==> src/rtl/if_response_monitor.sv <==
// if_response_monitor
// Compares a fault-injected instance against a golden instance sample by
// sample, groups mismatching samples into bursts, and queues one event
// record per burst {start_ts, dur, mask} in a show-ahead FIFO. Also keeps a
// saturating count of all mismatching samples.
module if_response_monitor #(
   parameter int unsigned WIDTH   = 4,
   parameter int unsigned TS_W    = 16,
   parameter int unsigned DUR_W   = 8,
   parameter int unsigned GAP_MAX = 3,
   parameter int unsigned DEPTH   = 8
) (
   input  logic             clk,
   input  logic             rst_n,
   input  logic             smp_valid,
   input  logic [WIDTH-1:0] dut_resp,
   input  logic [WIDTH-1:0] gold_resp,
   input  logic             clear,
   output logic             ev_valid,
   input  logic             ev_ready,
   output logic [TS_W-1:0]  ev_ts,
   output logic [DUR_W-1:0] ev_dur,
   output logic [WIDTH-1:0] ev_mask,
   output logic             ev_overflow,
   output logic [15:0]      mis_count
);

   localparam int unsigned AW = $clog2(DEPTH);
   localparam int unsigned PW = AW + 1;
   localparam int unsigned EW = TS_W + DUR_W + WIDTH;
   localparam logic [3:0]  GAP_LIM = 4'(GAP_MAX);

   typedef enum logic {
      S_IDLE,
      S_ACTIVE
   } state_t;

   state_t             r_state;
   state_t             w_state_next;

   logic [TS_W-1:0]    r_ts;
   logic [TS_W-1:0]    r_start_ts;
   logic [DUR_W-1:0]   r_dur;
   logic [WIDTH-1:0]   r_mask;
   logic [3:0]         r_gap;
   logic [15:0]        r_mis;

   logic [EW-1:0]      r_mem [DEPTH];
   logic [PW-1:0]      r_wptr;
   logic [PW-1:0]      r_rptr;
   logic               r_ovf;

   logic [WIDTH-1:0]   w_x;
   logic               w_m;
   logic [3:0]         w_gap_inc;
   logic               w_push;
   logic               w_pop;
   logic               w_full;
   logic               w_empty;
   logic [EW-1:0]      w_din;
   logic [EW-1:0]      w_head;

   assign w_x       = dut_resp ^ gold_resp;
   assign w_m       = |w_x;
   assign w_gap_inc = r_gap + 4'd1;

   assign w_empty = (r_wptr == r_rptr);
   assign w_full  = (r_wptr[AW] != r_rptr[AW]) && (r_wptr[AW-1:0] == r_rptr[AW-1:0]);
   assign w_pop   = !w_empty && ev_ready && !clear;
   assign w_din   = {r_start_ts, r_dur, r_mask};
   assign w_head  = r_mem[r_rptr[AW-1:0]];

   assign ev_valid              = !w_empty;
   assign {ev_ts, ev_dur, ev_mask} = w_head;
   assign ev_overflow           = r_ovf;
   assign mis_count             = r_mis;

   // Burst FSM state register
   always_ff @(posedge clk or negedge rst_n) begin
      if (!rst_n) r_state <= S_IDLE;
      else        r_state <= w_state_next;
   end

   // Next-state decode; a burst closes only on a matching sample that
   // completes GAP_MAX consecutive matches, which also raises the push
   always_comb begin
      w_state_next = r_state;
      w_push       = 1'b0;
      if (clear) begin
         w_state_next = S_IDLE;
      end else if (smp_valid) begin
         case (r_state)
            S_IDLE: begin
               if (w_m) w_state_next = S_ACTIVE;
            end
            S_ACTIVE: begin
               if (!w_m && (w_gap_inc == GAP_LIM)) begin
                  w_state_next = S_IDLE;
                  w_push       = 1'b1;
               end
            end
            default: w_state_next = S_IDLE;
         endcase
      end
   end

   // Timestamp, mismatch counter and burst accumulation registers
   always_ff @(posedge clk or negedge rst_n) begin
      if (!rst_n) begin
         r_ts       <= '0;
         r_start_ts <= '0;
         r_dur      <= '0;
         r_mask     <= '0;
         r_gap      <= '0;
         r_mis      <= '0;
      end else if (clear) begin
         r_ts       <= '0;
         r_start_ts <= '0;
         r_dur      <= '0;
         r_mask     <= '0;
         r_gap      <= '0;
         r_mis      <= '0;
      end else if (smp_valid) begin
         r_ts <= r_ts + TS_W'(1);
         if (w_m && (r_mis != '1)) r_mis <= r_mis + 16'd1;
         if (r_state == S_IDLE) begin
            if (w_m) begin
               r_start_ts <= r_ts;
               r_dur      <= DUR_W'(1);
               r_mask     <= w_x;
               r_gap      <= '0;
            end
         end else begin
            if (w_m) begin
               if (r_dur != '1) r_dur <= r_dur + DUR_W'(1);
               r_mask <= r_mask | w_x;
               r_gap  <= '0;
            end else begin
               r_gap <= w_push ? 4'd0 : w_gap_inc;
            end
         end
      end
   end

   // Event FIFO; a pop frees the head slot so a push into a full FIFO in
   // the same cycle lands in that slot as the new tail
   always_ff @(posedge clk or negedge rst_n) begin
      if (!rst_n) begin
         r_wptr <= '0;
         r_rptr <= '0;
         r_ovf  <= 1'b0;
         for (int unsigned i = 0; i < DEPTH; i++) r_mem[i] <= '0;
      end else if (clear) begin
         r_wptr <= '0;
         r_rptr <= '0;
         r_ovf  <= 1'b0;
         for (int unsigned i = 0; i < DEPTH; i++) r_mem[i] <= '0;
      end else begin
         if (w_pop) r_rptr <= r_rptr + PW'(1);
         if (w_push) begin
            if (!w_full || w_pop) begin
               r_mem[r_wptr[AW-1:0]] <= w_din;
               r_wptr                <= r_wptr + PW'(1);
            end else begin
               r_ovf <= 1'b1;
            end
         end
      end
   end

endmodule

==> config.mk <==
export PLATFORM = asap7
export DESIGN_NAME = if_response_monitor
export DESIGN_NICKNAME = d
export VERILOG_FILES = /design/src/rtl/if_response_monitor.sv
export SDC_FILE = /design/constraint.sdc
export NUM_CORES = 1
export LEC_CHECK = 0
export BUFFER_PORTS_ARGS = -buffer_cell BUFx4_ASAP7_75t_R
export CAP_MARGIN = 25
export CORE_ASPECT_RATIO = 1.4
export CORE_MARGIN = 2
export CORE_UTILIZATION = 35
export CORNER = BC
export CTS_BUF_LIST = BUFx8_ASAP7_75t_R
export DETAILED_ROUTE_END_ITERATION = 8
export PLACE_DENSITY_LB_ADDON = 0.05
export REMOVE_ABC_BUFFERS = 1
export SLEW_MARGIN = 20
export SYNTH_ARGS = -nofsm -noshare
export SYNTH_HDL_FRONTEND = slang
export SYNTH_SLANG_ARGS = --single-unit
==> constraint.sdc <==
# times in ps, capacitances in fF
create_clock -name clk -period 590 [get_ports clk]
set_input_delay 29.5 -clock clk [delete_from_list [all_inputs] [get_ports clk]]
set_output_delay 29.5 -clock clk [all_outputs]
set_load 3 [all_outputs]
==> impl_metrics.ini, run 1 <==
[status]
status = completed

[cts]
cts_sinks = 298
cts_buffers = 37
htree_levels = 2
clock_path_buffers = 3
root_buffer = BUFx8
cts.reportedPaths.clkPinSlew_ps = 12
cts_tree = done
cts_setup_buffers = 0
clock_latency_ps = 65

[setup_path]
reg2reg_depth = 6
worstReg2RegEnd = r_mem[136]
cp_top_family = buffers and inverters
critPathKind = reg2out
cp-start-kind = register
path_buf_inv = 3
regToRegSetupSlack_ps = 186
cp-end-kind = output port
cp_max_fo = 47
worst_ep_arrival_time_ps = 436
required_ps = 561
cp_cell_sequence = BUFx3 > BUFx3 > OA211x2 > OR3x1 > OA21x2 > BUFx4
crit_path_top_delay_cell = DFFASRHQNx1
r2r-start = r_rptr[1]
cpMostUsedCell = BUFx3
cp_slowest_stage_delay_ps = 103

[timing]
finalClockSkew_ps = 4.46
max_freq_mhz = 2150
fin_crit_sh = 0.789
setup-violations-final = 0
worst_pin_slew_ps = 273
period_minus_slack_ps = 466
drv_slew = 0
rsz0062_at_grt = no
slew_headroom = 0.145
finalHoldViolCount = 0

[placed_design]
dp_hpwl_mm = 3.98
place_congestion = 0.548
port_buffers = 58
postPlaceCellArea_um2 = 265
placed_cells_incl_taps = 2112

[detailed_routing]
finalWirelength_mm = 7.16
detail_route.drc_violations = 0
vias = 18300
drt_iter0_drc = 465
ant_nets = 0
viasPerCell = 8.34
first_pass_iters = 3
wl_per_cell_um = 3.27

[yosys]
yosys_warnings = 1
synth_top_area_frac = 0.448
synth_area_um2 = 252
synth.area.top_cells = DFFASRHQNx1 (45%), AOI211x1 (9.1%), OA211x2 (8.8%), OA21x2 (7.2%), BUFx2 (4.7%)
yosys.area.top_type = DFFASRHQNx1
synth_seq_cells = 298
yosys.cell_types.count = 35
syn_inst = 1695
syn_area_per_cell_um2 = 0.149
synth-seq-area-share = 0.448

[floorplanning]
core_area_um2 = 707
dieArea_um2 = 953
boundaryPins = 59
die_w_um = 26.7
start_util = 0.356
die_h_um = 35.7
rows = 116

[final_layout]
postLayoutCellArea_um2 = 275
finalNonFillerCells = 2189
final_nets = 1945
n_antenna_cell = 0
final_layout_size_suffix_gt1_frac = 0.291
register_area_um2 = 113
fill_cells = 3546
multiInputGateArea_um2 = 115
syn2layout_area_growth_pct = 9.34

[power]
p_leak_nw = 137
peakVddDrop_mv = 1.40
powerDensity_nw_per_um2 = 4430

[flow_run]
cap_viol_max_count = 0

[worst_hold_path]
hold_path_class = in2async

[global_route]
track_usage = 0.0884
grt.overflow.total = 0
grt_pass1_wl_mm = 10.4
grt_max_degree = 111
grt_pass1_vias = 16400
==> routing by layer <==
| layer | routed length [um] | global-route usage |
|---|---|---|
| M7 | 0 | 0 |
| M6 | 0 | 0 |
| M5 | 116 | 0.0130 |
| M4 | 459 | 0.0172 |
| M3 | 3800 | 0.196 |
| M2 | 2790 | 0.200 |
==> worst max path at each step <==
stage                     cells past startpoint       from  slack [ps]         end
after CTS                                     6  r_rptr[1]         130   ev_ts[15]
after detailed placement                      6  r_rptr[1]         197   r_mem[30]
after floorplan                               5  r_rptr[1]         -91   r_wptr[0]
after global placement                        7  r_wptr[2]         196  r_mem[136]
after global routing                          6  r_rptr[1]         104   ev_ts[15]
final                                         6  r_rptr[1]         124   ev_ts[15]
==> Yosys cell counts (all sizes together) <==
library cell / number
AO32: 6
OAI21: 25
OA31: 1
XNOR2: 4
OA211: 191
TIEHI: 1
NOR2: 42
AO31: 3
AO211: 2
OR5: 4
DFFASRHQN: 298
AOI21: 8
OA21: 178
AOI211: 131
AND3: 29
OR3: 57
OR4: 111
AND4: 8
AO21: 84
BUF: 194
NAND2: 103
XOR2: 12
AO22: 1
AND2: 12
NOR3: 2
INV: 174
NAND3: 1
OR2: 11
AND5: 2
==> repair_timing <==
| action | 4_1_cts | 5_1_grt |
|---|---|---|
| gates resized for setup | 0 | 0 |
| hold buffers | 8 | 0 |
| hold endpoints to repair | 112 | 0 |
==> metrics by stage <==
step	TNS, ps	hold WS (ps)	util	power, mW	setup WS (ps)
6_report	0	4.31	0.390	1.22	124
5_1_grt	0	2.69	0.390	1.26	104
3_3_place_gp	0	39.6	0.373	0.556	196
4_1_cts	0	0.502	0.388	1.23	130
2_1_floorplan	-14785	12.6	-	0.510	-91.3
3_5_place_dp	0	39.7	0.374	0.558	197
==> layout make-up <==
| cell class | count | area share |
|---|---|---|
| clock buffer | 49 | 0.0311 |
| clock inverter | 15 | 0.00265 |
| inverter | 174 | 0.0277 |
| multi-input combinational | 1028 | 0.418 |
| sequential | 298 | 0.410 |
| tap | 232 | 0.0246 |
| tie | 298 | 0.0473 |
| timing repair buffer | 95 | 0.0389 |
==> cell families (layout without fill, tap and decap cells) <==
group           Yosys count  count (layout)  synth area share
xor+xnor                 16              16            0.0102
compound gates          630             630             0.305
other cells               1             298          0.000174
simple gates            382             382             0.141
buf+inv                 368             333            0.0950
flops                   298             298             0.448
==> worst min-delay path, cell delays in order <==
cell    delay [ps]
BUFx2           10
BUFx2           12
BUFx6f          33
==> where the power goes <==
group,leakage [nW],switching [mW],internal (mW)
combinational,99.8,0.0767,0.0238
sequential,29.8,0.0182,0.431
clock,7.78,0.290,0.380
==> sequential cells by signal, summed over array words and instances, names as in the netlist <==
name and cells:
ev_overflow 1, mis_count 16, r_dur 8, r_gap 4
r_mask 4, r_mem 224, r_rptr 4, r_start_ts 16
r_state 1, r_ts 16, r_wptr 4
==> placed cells by master (no fill, tap or decap), drive strengths merged <==
cell,count
OR4,111
DFFASRHQN,298
AO22,1
AOI21,8
XNOR2,4
AO21,84
AO31,3
OA31,1
AND4,8
BUF,144
OR2,11
NOR3,2
NOR2,42
XOR2,12
OR5,4
AND3,29
INV,189
OA21,178
OR3,57
OA211,191
OAI21,25
NAND2,103
AOI211,131
TIEHI,298
AND5,2
NAND3,1
AO32,6
AO211,2
AND2,12
Note: power is estimated with default switching activity, not from simulation.
==> run 2, diff against run 1 <==
==> constraint.sdc (replaced) <==
# times in ps, capacitances in fF
create_clock -name clk -period 410 [get_ports clk]
set_input_delay 20.5 -clock clk [delete_from_list [all_inputs] [get_ports clk]]
set_output_delay 20.5 -clock clk [all_outputs]
set_load 3 [all_outputs]
==> impl_metrics.ini, run 2 (synthesis results as in run 1) <==
[worst_hold_path]
hp-start = smp_valid
hold_path_class = in2reg
min_to = r_gap[0]
whs_path_depth = 4

[timing]
period_minus_slack_ps = 369
finalHoldViolCount = 0
worst_pin_slew_ps = 234
slew_headroom = 0.268
fin_crit_sh = 0.900
finalClockSkew_ps = 5.36
rsz0062_at_grt = no
whs_ps = 8.89
max_freq_mhz = 2710
drv_slew = 0
setup-violations-final = 0

[floorplanning]
core_area_um2 = 707
rows = 116
die_w_um = 26.7
start_util = 0.356
die_h_um = 35.7
dieArea_um2 = 953
boundaryPins = 59

[status]
status = completed

[setup_path]
worst_ep_arrival_time_ps = 349
required_ps = 390
cp-end-kind = output port
worstReg2RegEnd = r_mem[7]
critPathKind = reg2out
regToRegSetupSlack_ps = 96
cp-start-kind = register
r2r-start = r_rptr[0]
cp_max_fo = 34
reg2reg_depth = 6

[power]
p_leak_nw = 140
peakVddDrop_mv = 2.77
powerDensity_nw_per_um2 = 6220

[final_layout]
final_nets = 1982
largest_register_ff_count = 224
top_register = r_mem
final_util = 0.394
n_antenna_cell = 0
final_layout_size_suffix_gt1_frac = 0.302
syn2layout_area_growth_pct = 10.6
mostFrequentLayoutCells = DFFASRHQNx1 (298), TIEHIx1 (298), OA211x2 (191)

[cts]
root_buffer = BUFx8
htree_levels = 2
clock_latency_ps = 65
cts_tree = done
cts_sinks = 298
clock_path_buffers = 3
post_cts_resized = 0
cts.reportedPaths.clkPinSlew_ps = 11
cts_buffers = 37

[global_route]
track_usage = 0.0901
grt_pass1_wl_mm = 10.6
grt_max_degree = 82
grt.overflow.total = 0
grt_pass1_vias = 16700

[detailed_routing]
wl_m3_mm = 3.89
m2Wirelength_mm = 2.71
first_pass_iters = 4
detail_route.drc_violations = 0
finalWirelength_mm = 7.28
wl_per_cell_um = 3.27
drt_iter0_drc = 344
ant_nets = 0
vias = 18500
top_layer = M5
dr_wl_m4_um = 547
viasPerCell = 8.30

[flow_run]
cap_viol_max_count = 0

[placed_design]
port_buffers = 58
place_congestion = 0.555
dp_hpwl_mm = 4.24
[run 2: cell types whose count changed in the layout (fill, tap and decap cells not counted), sizes merged]
| cell | before | now |
|---|---|---|
| BUF | 144 | 178 |
| CKINVDC | 0 | 1 |
| INV | 189 | 188 |
[run 2: critical path: stages, from the launching register on]
cell and delay (ps):
DFFASRHQNx1 69, INVx2 61, BUFx6f 34, OA211x2 42, AO21x1 16, OA21x2 17, BUFx4 20
[run 2: area by class of cell]
type | instances | area [um^2]
clock buffers | 46 | 8.05
inverters | 174 | 7.64
multi-input cells | 1028 | 115
flip-flops and latches | 298 | 113
repair buffers | 132 | 14.2
tie cells | 298 | 13.0
clock inverters | 15 | 0.991
fillers | 3544 | 428
well taps | 232 | 6.77
[run 2: routing by layer]
metal,vias up,GRT usage
M1,6302,-
M2,11000,0.199
M3,1026,0.201
M4,108,0.0203
M5,0,0.0144
M6,0,0
M7,-,0
[run 2: metrics by stage]
stage,TNS [ps],cells,setup WS [ps],power (mW),cell area (um^2)
4_1_cts,0,2218,41.9,1.74,277
5_1_grt,0,2223,28.3,1.80,279
2_1_floorplan,-61426,1798,-271,0.733,249
3_3_place_gp,0,2138,77.0,0.801,267
6_report,0,2223,40.8,1.73,279
3_5_place_dp,0,2138,75.4,0.801,267
[run 2: how the worst max path moves through the flow]
stage	end	from	cells after the start	slack [ps]
2_1_floorplan	r_wptr[0]	r_rptr[1]	5	-271
3_3_place_gp	r_mem[7]	clear	7	77
3_5_place_dp	r_mem[12]	clear	7	75
4_1_cts	ev_ts[5]	r_rptr[0]	6	42
5_1_grt	ev_ts[5]	r_rptr[0]	6	28
6_report	ev_ts[5]	r_rptr[0]	6	41
[run 2: power breakdown]
part / switching [mW] / total, mW / internal (mW)
registers: 0.0240 / 0.644 / 0.620
clock network: 0.420 / 0.935 / 0.516
logic: 0.114 / 0.153 / 0.0396
[run 2: repair_timing]
item | 4_1_cts | 5_1_grt
endpoints found under the hold margin | 89 | 1
hold buffers | 19 | 1
setup buffers | 0 | 0
setup endpoints to repair | 0 | 0
